==> src/rtl/mem_port_arbiter_if.sv <==
// Handshake bundle linking the fetch and data requesters, the memory-port arbiter
// and the single-ported memory array.
interface mem_port_arbiter_if;
    logic        if_req;
    logic [31:0] if_addr;
    logic [31:0] if_rdata;
    logic        if_ready;

    logic        dm_req;
    logic        dm_we;
    logic [31:0] dm_addr;
    logic [31:0] dm_wdata;
    logic [31:0] dm_rdata;
    logic        dm_ready;

    logic        mem_en;
    logic        mem_we;
    logic [31:0] mem_addr;
    logic [31:0] mem_wdata;
    logic [31:0] mem_rdata;

    logic        stall;

    // Arbiter side
    modport slave (
        input  if_req, if_addr, dm_req, dm_we, dm_addr, dm_wdata, mem_rdata,
        output if_rdata, if_ready, dm_rdata, dm_ready,
        output mem_en, mem_we, mem_addr, mem_wdata, stall
    );

    // Pipeline / memory side
    modport master (
        output if_req, if_addr, dm_req, dm_we, dm_addr, dm_wdata, mem_rdata,
        input  if_rdata, if_ready, dm_rdata, dm_ready,
        input  mem_en, mem_we, mem_addr, mem_wdata, stall
    );
endinterface

==> src/rtl/mem_port_arbiter.sv <==
// Shares one single-ported memory between instruction fetch and load/store, with
// programmable wait states and IF starvation relief. Define MEM_ARB_STATS_EN for grant/stall counters.
module mem_port_arbiter #(
    parameter int unsigned WAIT_STATES = 1,
    parameter int unsigned STARVE_MAX  = 4,
    parameter int unsigned CNT_W       = 16
) (
    input  logic              Clk,
    input  logic              Reset,
    mem_port_arbiter_if.slave bus
`ifdef MEM_ARB_STATS_EN
    ,
    output logic [CNT_W-1:0]  if_grants,
    output logic [CNT_W-1:0]  dm_grants,
    output logic [CNT_W-1:0]  stall_cycles
`endif
);

    localparam int unsigned WCNT_W   = (WAIT_STATES > 0) ? $clog2(WAIT_STATES + 1) : 1;
    localparam int unsigned STARVE_W = (STARVE_MAX > 0) ? $clog2(STARVE_MAX + 1) : 1;

    if (CNT_W == 0) begin : g_cnt_w_check
        $error("CNT_W must be at least 1");
    end

    typedef enum logic [1:0] {
        IDLE    = 2'd0,
        BUSY_IF = 2'd1,
        BUSY_DM = 2'd2
    } state_e;

    state_e              state_q, state_d;
    logic [WCNT_W-1:0]   wait_cnt_q, wait_cnt_d;
    logic [STARVE_W-1:0] starve_cnt_q, starve_cnt_d;
    logic                mem_en_q, mem_en_d;
    logic                mem_we_q, mem_we_d;
    logic [31:0]         mem_addr_q, mem_addr_d;
    logic [31:0]         mem_wdata_q, mem_wdata_d;
    logic [31:0]         if_rdata_q, if_rdata_d;
    logic [31:0]         dm_rdata_q, dm_rdata_d;
    logic                if_ready_q, if_ready_d;
    logic                dm_ready_q, dm_ready_d;

    logic if_elig, dm_elig, if_favoured, if_grant, dm_grant;

    // A requester whose completion pulse is showing is not competing this cycle.
    assign if_elig     = bus.if_req & ~if_ready_q;
    assign dm_elig     = bus.dm_req & ~dm_ready_q;
    assign if_favoured = (STARVE_MAX != 0) && (starve_cnt_q == STARVE_W'(STARVE_MAX)) && if_elig;
    assign dm_grant    = (state_q == IDLE) && dm_elig && !if_favoured;
    assign if_grant    = (state_q == IDLE) && if_elig && !dm_grant;

    assign bus.stall     = if_elig | dm_elig;
    assign bus.mem_en    = mem_en_q;
    assign bus.mem_we    = mem_we_q;
    assign bus.mem_addr  = mem_addr_q;
    assign bus.mem_wdata = mem_wdata_q;
    assign bus.if_rdata  = if_rdata_q;
    assign bus.dm_rdata  = dm_rdata_q;
    assign bus.if_ready  = if_ready_q;
    assign bus.dm_ready  = dm_ready_q;

    always_comb begin
        state_d      = state_q;
        wait_cnt_d   = wait_cnt_q;
        starve_cnt_d = starve_cnt_q;
        mem_en_d     = mem_en_q;
        mem_we_d     = mem_we_q;
        mem_addr_d   = mem_addr_q;
        mem_wdata_d  = mem_wdata_q;
        if_rdata_d   = if_rdata_q;
        dm_rdata_d   = dm_rdata_q;
        if_ready_d   = 1'b0;
        dm_ready_d   = 1'b0;

        unique case (state_q)
            IDLE: begin
                wait_cnt_d = '0;
                if (dm_grant) begin
                    state_d     = BUSY_DM;
                    mem_en_d    = 1'b1;
                    mem_we_d    = bus.dm_we;
                    mem_addr_d  = bus.dm_addr;
                    mem_wdata_d = bus.dm_wdata;
                    if ((STARVE_MAX != 0) && if_elig && (starve_cnt_q != STARVE_W'(STARVE_MAX))) begin
                        starve_cnt_d = starve_cnt_q + STARVE_W'(1);
                    end
                end else if (if_grant) begin
                    state_d      = BUSY_IF;
                    mem_en_d     = 1'b1;
                    mem_we_d     = 1'b0;
                    mem_addr_d   = bus.if_addr;
                    starve_cnt_d = '0;
                end else if (!bus.if_req) begin
                    starve_cnt_d = '0;
                end
            end
            BUSY_IF, BUSY_DM: begin
                wait_cnt_d = wait_cnt_q + WCNT_W'(1);
                // Last wait state: memory data is valid now, release the port.
                if (wait_cnt_q == WCNT_W'(WAIT_STATES)) begin
                    state_d  = IDLE;
                    mem_en_d = 1'b0;
                    mem_we_d = 1'b0;
                    if (state_q == BUSY_DM) begin
                        dm_rdata_d = bus.mem_rdata;
                        dm_ready_d = 1'b1;
                    end else begin
                        if_rdata_d = bus.mem_rdata;
                        if_ready_d = 1'b1;
                    end
                end
            end
            default: begin
                state_d  = IDLE;
                mem_en_d = 1'b0;
                mem_we_d = 1'b0;
            end
        endcase
    end

    always_ff @(posedge Clk) begin
        if (Reset) begin
            state_q      <= IDLE;
            wait_cnt_q   <= '0;
            starve_cnt_q <= '0;
            mem_en_q     <= 1'b0;
            mem_we_q     <= 1'b0;
            mem_addr_q   <= '0;
            mem_wdata_q  <= '0;
            if_rdata_q   <= '0;
            dm_rdata_q   <= '0;
            if_ready_q   <= 1'b0;
            dm_ready_q   <= 1'b0;
        end else begin
            state_q      <= state_d;
            wait_cnt_q   <= wait_cnt_d;
            starve_cnt_q <= starve_cnt_d;
            mem_en_q     <= mem_en_d;
            mem_we_q     <= mem_we_d;
            mem_addr_q   <= mem_addr_d;
            mem_wdata_q  <= mem_wdata_d;
            if_rdata_q   <= if_rdata_d;
            dm_rdata_q   <= dm_rdata_d;
            if_ready_q   <= if_ready_d;
            dm_ready_q   <= dm_ready_d;
        end
    end

`ifdef MEM_ARB_STATS_EN
    logic [CNT_W-1:0] if_grants_q, if_grants_d;
    logic [CNT_W-1:0] dm_grants_q, dm_grants_d;
    logic [CNT_W-1:0] stall_cycles_q, stall_cycles_d;

    // Saturating event counters.
    always_comb begin
        if_grants_d    = if_grants_q;
        dm_grants_d    = dm_grants_q;
        stall_cycles_d = stall_cycles_q;
        if (if_grant && !(&if_grants_q))       if_grants_d    = if_grants_q + CNT_W'(1);
        if (dm_grant && !(&dm_grants_q))       dm_grants_d    = dm_grants_q + CNT_W'(1);
        if (bus.stall && !(&stall_cycles_q))   stall_cycles_d = stall_cycles_q + CNT_W'(1);
    end

    always_ff @(posedge Clk) begin
        if (Reset) begin
            if_grants_q    <= '0;
            dm_grants_q    <= '0;
            stall_cycles_q <= '0;
        end else begin
            if_grants_q    <= if_grants_d;
            dm_grants_q    <= dm_grants_d;
            stall_cycles_q <= stall_cycles_d;
        end
    end

    assign if_grants    = if_grants_q;
    assign dm_grants    = dm_grants_q;
    assign stall_cycles = stall_cycles_q;
`endif

endmodule
==> src/flat_wrapper.sv <==
// flat-port wrapper written by rule: the top's interface ports become plain ports
module mem_port_arbiter_flat 
#(
    parameter int unsigned WAIT_STATES = 1,
    parameter int unsigned STARVE_MAX  = 4,
    parameter int unsigned CNT_W       = 16
)
  (Clk, Reset, bus_if_req, bus_if_addr, bus_dm_req, bus_dm_we, bus_dm_addr, bus_dm_wdata, bus_mem_rdata, bus_if_rdata, bus_if_ready, bus_dm_rdata, bus_dm_ready, bus_mem_en, bus_mem_we, bus_mem_addr, bus_mem_wdata, bus_stall);
  mem_port_arbiter_if bus_i ();
  input  logic Clk;
  input  logic Reset;
  input wire logic [$bits(bus_i.if_req)-1:0] bus_if_req;
  input wire logic [$bits(bus_i.if_addr)-1:0] bus_if_addr;
  input wire logic [$bits(bus_i.dm_req)-1:0] bus_dm_req;
  input wire logic [$bits(bus_i.dm_we)-1:0] bus_dm_we;
  input wire logic [$bits(bus_i.dm_addr)-1:0] bus_dm_addr;
  input wire logic [$bits(bus_i.dm_wdata)-1:0] bus_dm_wdata;
  input wire logic [$bits(bus_i.mem_rdata)-1:0] bus_mem_rdata;
  output wire logic [$bits(bus_i.if_rdata)-1:0] bus_if_rdata;
  output wire logic [$bits(bus_i.if_ready)-1:0] bus_if_ready;
  output wire logic [$bits(bus_i.dm_rdata)-1:0] bus_dm_rdata;
  output wire logic [$bits(bus_i.dm_ready)-1:0] bus_dm_ready;
  output wire logic [$bits(bus_i.mem_en)-1:0] bus_mem_en;
  output wire logic [$bits(bus_i.mem_we)-1:0] bus_mem_we;
  output wire logic [$bits(bus_i.mem_addr)-1:0] bus_mem_addr;
  output wire logic [$bits(bus_i.mem_wdata)-1:0] bus_mem_wdata;
  output wire logic [$bits(bus_i.stall)-1:0] bus_stall;
  assign bus_i.if_req = bus_if_req;
  assign bus_i.if_addr = bus_if_addr;
  assign bus_i.dm_req = bus_dm_req;
  assign bus_i.dm_we = bus_dm_we;
  assign bus_i.dm_addr = bus_dm_addr;
  assign bus_i.dm_wdata = bus_dm_wdata;
  assign bus_i.mem_rdata = bus_mem_rdata;
  assign bus_if_rdata = bus_i.if_rdata;
  assign bus_if_ready = bus_i.if_ready;
  assign bus_dm_rdata = bus_i.dm_rdata;
  assign bus_dm_ready = bus_i.dm_ready;
  assign bus_mem_en = bus_i.mem_en;
  assign bus_mem_we = bus_i.mem_we;
  assign bus_mem_addr = bus_i.mem_addr;
  assign bus_mem_wdata = bus_i.mem_wdata;
  assign bus_stall = bus_i.stall;
  mem_port_arbiter #(.WAIT_STATES(WAIT_STATES), .STARVE_MAX(STARVE_MAX), .CNT_W(CNT_W)) u_core (.Clk(Clk), .Reset(Reset), .bus(bus_i));
endmodule
==> config.mk <==
export PLATFORM = ihp-sg13g2
export DESIGN_NAME = mem_port_arbiter_flat
export DESIGN_NICKNAME = d
export VERILOG_FILES = /design/src/rtl/mem_port_arbiter_if.sv /design/src/rtl/mem_port_arbiter.sv /design/src/flat_wrapper.sv
export SDC_FILE = /design/constraint.sdc
export NUM_CORES = 1
export LEC_CHECK = 0
export BUFFER_PORTS_ARGS = -buffer_cell sg13g2_buf_1
export CAP_MARGIN = 10
export CORE_AREA = 22 22 191 194
export CTS_BUF_LIST = sg13g2_buf_4
export DETAILED_ROUTE_END_ITERATION = 10
export DIE_AREA = 0 0 213 216
export PLACE_DENSITY = 0.69
export SYNTH_ARGS = -nofsm -noshare
export SYNTH_HDL_FRONTEND = slang
export SYNTH_SLANG_ARGS = --single-unit
==> constraint.sdc <==
create_clock -name Clk -period 3.3 [get_ports Clk]
set_clock_uncertainty 0.05 [all_clocks]
set_input_delay 0 -clock Clk [delete_from_list [all_inputs] [get_ports Clk]]
set_output_delay 0 -clock Clk [all_outputs]
set_load 0.05 [all_outputs]
==> key figures, run 1 <==
Status
  – Status: finished with violations
  – Failing checks: max-fanout violations

Finish
  – Fraction of layout cells with a size suffix above 1: approximately 6.6%
  – Fin nets: 1,394
  – # fillers: 1,474
  – Commonest non-fill, non-tap cell in the layout: buf_1
  – ANT cells: 0
  – Commonest cells after routing, fill and taps aside: 329 x buf_1, 168 x nand2_1, 138 x dfrbpq_1, 138 x tiehi, 134 x dlygate4sd3_1
  – Synth-to-layout area growth: 47.4%

Clock network
  – Worst-path clk slew: approximately 0.040 ns
  – Clock sinks: between 100 and 150
  – H-Tree Depth: 5
  – Clock root cell: buf_4
  – CTS tree: built
  – Maximum root-to-sink buffer count: 3
  – Clk Latency, worst-skew pair: around 0.38 ns
  – Clock buffer count from CTS: 49
  – Post-CTS setup buffers: 0

Routing
  – Vias per Instance: 5.08
  – Final WL: ~32,000 µm
  – Wire per inst: about 25 µm
  – First DRT Iteration DRCs: between 300 and 400
  – DRC: 0
  – Vias: approximately 6,400
  – Total iterations of the first detailed-routing run: 4
  – Post-DRT Antenna Nets: 0

Die
  – Well Taps: 0
  – Starting Density: approximately two fifths
  – Core area: 28,700 µm²
  – Die H: 216 µm
  – Die width: 213 µm
  – Die ar.: between 40,000 and 50,000 µm²
  – Rows: 45
  – # IOs: around 270

Timing
  – # setup viols final: 0
  – RSZ-0062 raised after global routing: no
  – Final hold violations: 0
  – Final min period: about 2.1 ns
  – Slew @ Worst Pin: between 0.2 and 0.3 ns
  – Max-fanout violation count: 1
  – Slew Limit Fails: 0
  – Setup TNS: 0 ns
  – Slew headroom: just under 90%
  – Max Freq: 477 MHz
  – Final Cycle Share: a little under two thirds

Critical path
  – Critical path type: flip-flop to flip-flop
  – CP Launch Point: u_core.state_q[0]
  – Largest fanout on the critical path: 8
  – Reg2reg start: u_core.state_q[0]
  – Setup crit end kind: flip-flop
  – Worst EP required: 3.52 ns
  – R2r worst-path depth: 8
  – Worst setup SP type: flip-flop
  – CP arrival: ~2.3 ns

Worst hold path
  – Min-delay worst type: input pin to flip-flop
  – Worst hold path stage count: 4
  – Hold Crit Start: bus_dm_wdata[22]

Place
  – Port bufs: between 200 and 300
  – DP HPWL: ~23,000 µm
  – Routability-driven placement congestion ratio: 0.575

Synth
  – Mapped Avg Cell Area: ~18 µm²
  – Yosys warns: 1
  – Register area share after synthesis: a little under three fifths
  – Synth cell types: 29
  – Cell Area, Synth: roughly 12,000 µm²
  – Leading area contributor after synthesis: dfrbpq_1
  – Flops & latches, synth: around 140
  – Syn Inst Count: ~660
  – Area fraction of the dominant cell type after synthesis: a little under three fifths
  – Ranking of synthesized cells by area: dfrbpq_1 58%, nand2_1 10%, a21oi_1 8.0%

Power and ir drop
  – Power, Total: 4.09 mW
  – P per Cell Area: 236 nW/µm²
  – Leak pwr: between 800 and 900 nW
  – Maximum vdd drop: between 2 and 2.5 mV

Flow run
  – Max-cap viol count: 0

Global route
  – GRT busiest layer: Metal2
  – Initial antenna violation count: 0
  – Grt total ovfl: 0
  – Global Route Metal3 Usage: roughly 14%
  – GRT Util Overall: under 10%
  – Metal2 Use GR: 24.6%
  – Pin count of the biggest net entering global routing: 17
  – Vias in the first global route: roughly 6,700
  – Grt Metal4 use: 0.161%
  – First-pass GRT wire length: between 40,000 and 50,000 µm
layer usage:
layer | vias up | wire length (µm)
Metal1 | 3339 | -
Metal2 | 2940 | 17700
Metal3 | 162 | 13600
Metal4 | 0 | 1020
Metal5 | - | 0
metrics by stage:
step                      util [%]  cells  setup WS [ns]  hold slack [ns]  instance area [µm²]
after global placement        50.1   1076           1.66            0.117                14400
after detailed placement      50.1   1076           1.61            0.121                14400
after global routing          60.4   1269           1.06           0.0516                17300
after floorplan                  -    800           2.12           0.0489                12700
after CTS                     60.4   1269           1.28           0.0732                17300
final                         60.4   1269           1.20            0.107                17300
kinds of logic after synthesis:
family                    share of synthesized area [%]
AOI/OAI and AO/OA                                  8.48
and+or+nand+nor                                    22.3
muxes                                              4.94
DFF                                                57.5
other                                            0.0618
xor gates and xnor gates                          0.124
buffers and inverters                              6.55
report_power, final:
group / internal (mW) / switching [mW] / total, mW
logic: 0.274 / 0.393 / 0.667
registers: 2.38 / 0.0346 / 2.42
clock network: 0.550 / 0.448 / 0.999
total: 3.21 / 0.876 / 4.09
path summary, 6_finish.rpt:
path,to,slack [ns]
worst max register to register,u_core.bus.mem_addr[11],1.20
worst min register to register,u_core.bus.if_rdata[8],0.25
worst min-delay path,u_core.bus.mem_wdata[22],0.11
worst max-delay path,u_core.bus.mem_addr[11],1.20
synthesized netlist by cell type (all sizes together):
cell type	n
buf	53
nor3	33
a22oi	1
mux2	32
a21oi	104
nand2b	5
and3	1
nor2b	3
xnor2	1
dfrbpq	138
inv	1
nand3b	1
or4	1
o21ai	4
nand3	2
tiehi	1
and2	4
nor2	73
nand4	2
nand2	199
or2	4
what timing repair did:
action                    4_1_cts  5_1_grt
gates resized for setup         0        0
hold buffers                  134        0
hold endpoints to repair      135        0
area by class of cell:
cell class	count	area (µm²)	area share, %
Inverter	1	5.44	0.0314
Multi-Input combinational cell	470	4210	24.3
Clock inverter	10	54.4	0.314
Tie cell	138	1000	5.78
Sequential cell	138	6760	39.0
Clock buffer	49	711	4.11
Timing Repair Buffer	463	4580	26.4
worst max-delay path, cell delays in order (launching register included):
cell           delay, ns
dfrbpq_1            0.26
or2_2               0.15
or2_1               0.22
buf_1               0.27
buf_1               0.28
mux2_1              0.22
nor2_1              0.08
nor3_1              0.06
dlygate4sd3_1       0.39
state kept, by name (all words and copies together) (netlist names):
register	cells
u_core.bus.mem_wdata	32
u_core.bus.if_rdata	32
u_core.bus.mem_we	1
u_core.wait_cnt_q	1
u_core.bus.dm_rdata	32
u_core.starve_cnt_q	3
u_core.state_q	2
u_core.bus.if_ready	1
u_core.bus.mem_addr	32
u_core.bus.mem_en	1
u_core.bus.dm_ready	1
Power figures use the tool's default switching activity.
==> run 2: changes to the inputs <==
clock period = 1.96 ns   (was 3.3 ns; I/O delays follow)
==> run 2 against run 1 <==
  * The flow still finishes with violations (max-fanout violations)
  * Flip-flop and latch count is the same
  * Sequential power grew 68%
  * Core utilization increased by 0.22 points
  * Global-route usage down 0.12 points
==> key figures, run 2 (synthesis results as in run 1) <==
Clock network
  – Clk Latency, worst-skew pair: 0.39 ns (about the same)
  – Post-CTS setup buffers: 0 (unchanged)
  – H-Tree Depth: 5 (unchanged)
  – Worst-path clk slew: 0.04 ns (about the same)
  – CTS tree: built
  – Clock buffer count from CTS: 49 (unchanged)
  – Maximum root-to-sink buffer count: 3 (unchanged)
  – Clock root cell: buf_4
  – Clock sinks: 138 (unchanged)

Status
  – Status: finished with violations
  – Failing checks: max-fanout violations

Routing
  – Total iterations of the first detailed-routing run: 4 (unchanged)
  – Vias: 6,312 (-2.0%)
  – Final WL: 31,800 µm (-1.6%)
  – First DRT Iteration DRCs: 248 (-27%)
  – Vias per Instance: 4.95 (-2.5%)
  – Wire per inst: 24.9 µm (-2.1%)
  – DRC: 0 (unchanged)
  – Post-DRT Antenna Nets: 0 (unchanged)

Global route
  – Vias in the first global route: 6,724 (-0.16%)
  – Grt total ovfl: 0 (unchanged)
  – First-pass GRT wire length: 48,300 µm (-1.3%)
  – GRT Util Overall: 9.25% (-0.12 points)
  – Pin count of the biggest net entering global routing: 17 (unchanged)
  – Initial antenna violation count: 0 (unchanged)

Timing
  – Setup TNS: 0 ns (unchanged)
  – Slew Limit Fails: 0 (unchanged)
  – Max-fanout violation count: 1 (unchanged)
  – RSZ-0062 raised after global routing: no
  – Slew @ Worst Pin: 0.270 ns (-0.00437 ns)
  – Final hold violations: 0 (unchanged)
  – Final Cycle Share: 92.5% (+29 points)
  – # setup viols final: 0 (unchanged)
  – WHS: 0.104 ns (-0.00276 ns)
  – Max Freq: 552 MHz (+16%)
  – Final min period: 1.81 ns (-0.285 ns)
  – Slew headroom: 89.2% (+0.17 points)

Critical path
  – CP arrival: 2.03 ns (-0.28 ns)
  – Setup crit end kind: flip-flop
  – Worst EP required: 2.18 ns (-1.34 ns)
  – Worst setup SP type: flip-flop
  – Critical path type: flip-flop to flip-flop
  – Largest fanout on the critical path: 8 (unchanged)

Power and ir drop
  – Power, Total: 6.87 mW (+68%)
  – Maximum vdd drop: 5.20 mV (+130%)
  – Leak pwr: 808 nW (-1.6%)
  – P per Cell Area: 395 nW/µm² (+68%)

Finish
  – Synth-to-layout area growth: 48.0%
  – Commonest cells after routing, fill and taps aside: 330 x buf_1, 168 x nand2_1, 138 x dfrbpq_1, 138 x tiehi, 132 x dlygate4sd3_1
  – Commonest non-fill, non-tap cell in the layout: buf_1
  – # fillers: 1,517 (+2.9%)
  – ANT cells: 0 (unchanged)
  – Fin nets: 1,401 (+0.50%)
  – Fraction of layout cells with a size suffix above 1: 7.21% (+0.59 points)
  – Fin util: 60.7% (+0.22 points)

Die
  – Die H: 216 µm (unchanged)
  – Die width: 213 µm (unchanged)
  – Rows: 45 (unchanged)
  – Core area: 28,700 µm² (unchanged)
  – Well Taps: 0 (unchanged)
  – Die ar.: 46,000 µm² (unchanged)
  – Starting Density: 41.0% (unchanged)
  – # IOs: 266 (unchanged)

Flow run
  – Max-cap viol count: 0 (unchanged)

Place
  – Routability-driven placement congestion ratio: 0.576 (+0.19%)
  – DP HPWL: 23,600 µm (+1.7%)
  – Port bufs: 265 (unchanged)

Worst hold path
  – Min-delay worst type: input pin to flip-flop
-- run 2: cell types whose count changed in the layout (fill, tap and decap cells not counted), sizes merged --
cell / previous run / this run
dlygate4sd3: 134 / 132
buf: 378 / 387
-- run 2: path summary, 6_finish.rpt --
check                         start                      end  slack [ns]  cells past startpoint
max               u_core.state_q[1]  u_core.bus.mem_addr[25]        0.15                      9
max reg2reg       u_core.state_q[1]  u_core.bus.mem_addr[25]        0.15                      9
min                 bus_dm_wdata[6]  u_core.bus.mem_wdata[6]        0.10                      4
min reg2reg  u_core.bus.dm_rdata[0]   u_core.bus.dm_rdata[0]        0.24                      2
-- run 2: area by class of cell --
type	count	area (µm²)	area share [%]
multi-input cells	470	4210	24.2
tie cells	138	1000	5.76
inverters	1	5.44	0.0313
flip-flops and latches	138	6760	38.9
repair buffers	470	4640	26.7
clock buffers	49	711	4.09
clock inverters	10	54.4	0.313
-- run 2: worst max-delay path: stages (launching register included) --
cell           delay (ns)
dfrbpq_1             0.18
buf_1                0.13
or2_2                0.18
nor2_2               0.08
and2_1               0.12
buf_1                0.18
buf_2                0.18
nor2_1               0.07
nor3_1               0.11
dlygate4sd3_1        0.41
-- run 2: per-layer routing --
layer	wire [µm]	share of wire [%]	vias to the layer above	global-route usage [%]
Metal4	637	2.0	6	0.133
Metal2	17400	55	2845	24.0
Metal3	13700	43	99	13.9
Metal5	19	0.060	-	0
Metal1	-	-	3362	-
-- run 2: report_power, final --
group / switching [mW] / internal [mW]
Combinational: 0.652 / 0.470
Clock: 0.757 / 0.926
Sequential: 0.0543 / 4.01
Total: 1.46 / 5.41
-- run 2: through the flow --
| stage | cell area [µm²] | std cells | setup slack [ns] |
|---|---|---|---|
| after floorplan | 12700 | 800 | 0.782 |
| after global placement | 14500 | 1085 | 0.571 |
| after detailed placement | 14500 | 1085 | 0.503 |
| after CTS | 17400 | 1276 | 0.138 |
| after global routing | 17400 | 1276 | 0.0277 |
| final | 17400 | 1276 | 0.147 |
-- run 2: what timing repair did --
action,4_1_cts,5_1_grt
hold buffers,132,0
hold endpoints to repair,137,0
setup endpoints to repair,0,5
resized for setup,0,2
==> run 3: changes to the inputs <==
==> constraint.sdc (replaced) <==
create_clock -name Clk -period 1.96 [get_ports Clk]
set_clock_uncertainty 0.05 [all_clocks]
set_input_delay 0.196 -clock Clk [delete_from_list [all_inputs] [get_ports Clk]]
set_output_delay 0.196 -clock Clk [all_outputs]
set_load 0.05 [all_outputs]
==> run 3 against run 2 <==
  * The flow still finishes with violations (max-fanout violations)
  * Critical path depth shrank 2
  * Sequential share of layout area rose by 1.1 points
  * First-iteration DRC count is 12% higher
  * Flip-flop and latch count stayed put
  * Setup slack improved by 0.32 ns
  * Fmax rose by 21%
  * Core utilization is 1.7 points lower
  * Clock power hardly changed
  * Die area did not move
  * Hold slack lost 0.067 ns
  * Wire length about the same
  * Largest power group unchanged
==> key figures, run 3 (synthesis results as in run 1) <==
Status
  – Status: finished with violations
  – Failing checks: max-fanout violations

Critical path
  – Cell count along the critical path: 7 (-2)
  – CP max-delay cell: dfrbpq_1
  – Reg-to-Reg End: u_core.bus.mem_addr[20]
  – Largest fanout on the critical path: 8 (unchanged)
  – CP Launch Point: u_core.state_q[0]
  – Slowest stage delay, CP: 0.24 ns (-0.17 ns)
  – Delay-heaviest family, CP: simple AND/OR/NAND/NOR gates
  – CP arrival: 1.67 ns (-0.36 ns)
  – Worst EP required: 2.14 ns (-0.04 ns)
  – Worst Setup EP: u_core.bus.mem_addr[20]
  – CP most frequent cell: buf_2
  – Buf/Inv on CP: 2 (-2)
  – Reg2reg start: u_core.state_q[0]
  – Setup crit end kind: flip-flop
  – R2r worst-path depth: 7 (-2)
  – Reg2reg setup slack: 0.47 ns (+0.32 ns)
  – Cells along the critical path: or2_2 -> or2_1 -> buf_2 -> buf_2 -> mux2_1 -> nor2_1 -> nor3_1
  – Critical path type: flip-flop to flip-flop
  – Worst setup SP type: flip-flop

Timing
  – Max-fanout violation count: 1 (unchanged)
  – RSZ-0062 raised after global routing: no
  – Final Cycle Share: 76.2% (-16 points)
  – Final worst-path setup slack: 0.466 ns (+0.318 ns)
  – Max Freq: 669 MHz (+21%)
  – Slew Limit Fails: 0 (unchanged)
  – Setup TNS: 0 ns (unchanged)
  – WHS: 0.0368 ns (-0.0675 ns)
  – Slew headroom: 88.7% (-0.57 points)
  – # setup viols final: 0 (unchanged)
  – Slew @ Worst Pin: 0.284 ns (+0.0143 ns)
  – Final min period: 1.49 ns (-0.318 ns)
  – Final hold violations: 0 (unchanged)

Power and ir drop
  – Sw Pwr: 1.47 mW (+0.54%)
  – Clock power frac: 24.9% (+0.4 points)
  – Power, Total: 6.80 mW (-1.0%)
  – Pint: 5.33 mW (-1.5%)
  – Maximum vdd drop: 8.14 mV (+56%)
  – Flop pwr share: 59.9% (+0.7 points)
  – Leak pwr: 826 nW (+2.3%)
  – Combinational share of power: 15.2% (-1.1 points)
  – Sw Ratio: 21.6% (+0.34 points)
  – P per Cell Area: 403 nW/µm² (+1.8%)

Finish
  – Fraction of layout cells with a size suffix above 1: 7.55% (+0.34 points)
  – Commonest cells after routing, fill and taps aside: 327 x buf_1, 168 x nand2_1, 138 x dfrbpq_1, 138 x tiehi, 103 x a21oi_1
  – ANT cells: 0 (unchanged)
  – Commonest non-fill, non-tap cell in the layout: buf_1
  – Synth-to-layout area growth: 43.8%
  – Fin nets: 1,370 (-2.2%)
  – Fin util: 58.9% (-1.7 points)

Routing
  – Vias per Instance: 5.04 (+2.0%)
  – Final WL: 31,800 µm (about the same)
  – Post-DRT Antenna Nets: 0 (unchanged)
  – Total iterations of the first detailed-routing run: 4 (unchanged)
  – Vias: 6,280 (-0.51%)
  – Wire per inst: 25.5 µm (+2.4%)
  – First DRT Iteration DRCs: 277 (+12%)
  – DRC: 0 (unchanged)

Clock network
  – Post-CTS setup buffers: 0 (unchanged)
  – Clock sinks: 138 (unchanged)
  – Hold_buf cts: 97 (-27%)
  – Clock root cell: buf_4
  – Clock buffer count from CTS: 49 (unchanged)
  – Clk Latency, worst-skew pair: 0.39 ns (about the same)
  – CTS tree: built
  – Worst-path clk slew: 0.04 ns (about the same)
  – H-Tree Depth: 5 (unchanged)
  – Maximum root-to-sink buffer count: 3 (unchanged)
  – Resize count post-CTS: 0 (unchanged)

Flow run
  – Max-cap viol count: 0 (unchanged)

Global route
  – Initial antenna violation count: 0 (unchanged)
  – GRT Util Overall: 9.07% (-0.19 points)
  – Pin count of the biggest net entering global routing: 17 (unchanged)
  – First-pass GRT wire length: 47,100 µm (-2.5%)
  – Vias in the first global route: 6,472 (-3.7%)
  – Grt total ovfl: 0 (unchanged)

Die
  – Well Taps: 0 (unchanged)
  – Rows: 45 (unchanged)
  – Starting Density: 41.0% (unchanged)
  – # IOs: 266 (unchanged)
  – Die H: 216 µm (unchanged)
  – Die width: 213 µm (unchanged)
  – Die ar.: 46,000 µm² (unchanged)
  – Core area: 28,700 µm² (unchanged)

Place
  – Place WS: 0.508 ns (+0.00476 ns)
  – Port bufs: 265 (unchanged)
  – Routability-driven placement congestion ratio: 0.578 (+0.23%)
  – DP HPWL: 23,300 µm (-1.1%)

Worst hold path
  – Worst hold path stage count: 4 (unchanged)
  – Min-delay worst type: input pin to flip-flop
[run 3: metal layers]
layer,wire length (µm),vias to the layer above,track usage (%)
Metal5,1,-,0
Metal4,795,2,0.0285
Metal3,13700,135,13.9
Metal2,17300,2849,23.3
Metal1,-,3294,-
[run 3: worst min-delay path by stage]
stage,startpoint,end,slack (ns)
3_5_place_dp,u_core.bus.dm_rdata[14],u_core.bus.dm_rdata[14],0.24
2_1_floorplan,bus_dm_wdata[0],u_core.bus.mem_wdata[0],0.24
5_1_grt,bus_if_addr[28],u_core.bus.mem_addr[28],0.002
4_1_cts,bus_if_addr[12],u_core.bus.mem_addr[12],0.01
3_3_place_gp,u_core.bus.dm_rdata[15],u_core.bus.dm_rdata[15],0.23
6_report,bus_if_addr[28],u_core.bus.mem_addr[28],0.04
[run 3: cell type report]
cell class / instances / area (µm²)
clock inverter: 10 / 54.4
inverter: 1 / 5.44
fill: 1550 / 11800
sequential: 138 / 6760
clock buffer: 49 / 711
tie: 138 / 1000
timing repair buffer: 439 / 4150
multi-input combinational: 470 / 4210
[run 3: power groups by stage]
stage	Sequential, mW	Clock (mW)	Combinational [mW]
after floorplan	4.35	0	0.462
final	4.07	1.69	1.04
after global routing	4.08	1.87	1.12
after global placement	4.11	0	0.885
after CTS	4.07	1.72	1.02
after detailed placement	4.11	0	0.892
[run 3: metrics by stage]
| step | area, µm² | std cells |
|---|---|---|
| 2_1_floorplan | 12700 | 800 |
| 3_3_place_gp | 14500 | 1084 |
| 3_5_place_dp | 14500 | 1084 |
| 4_1_cts | 16800 | 1240 |
| 5_1_grt | 16900 | 1245 |
| 6_report | 16900 | 1245 |
[run 3: tightest hold or removal path: stages]
cell and delay [ns]:
buf_1 0.05, mux2_1 0.11, nor2_1 0.06, nor3_1 0.04
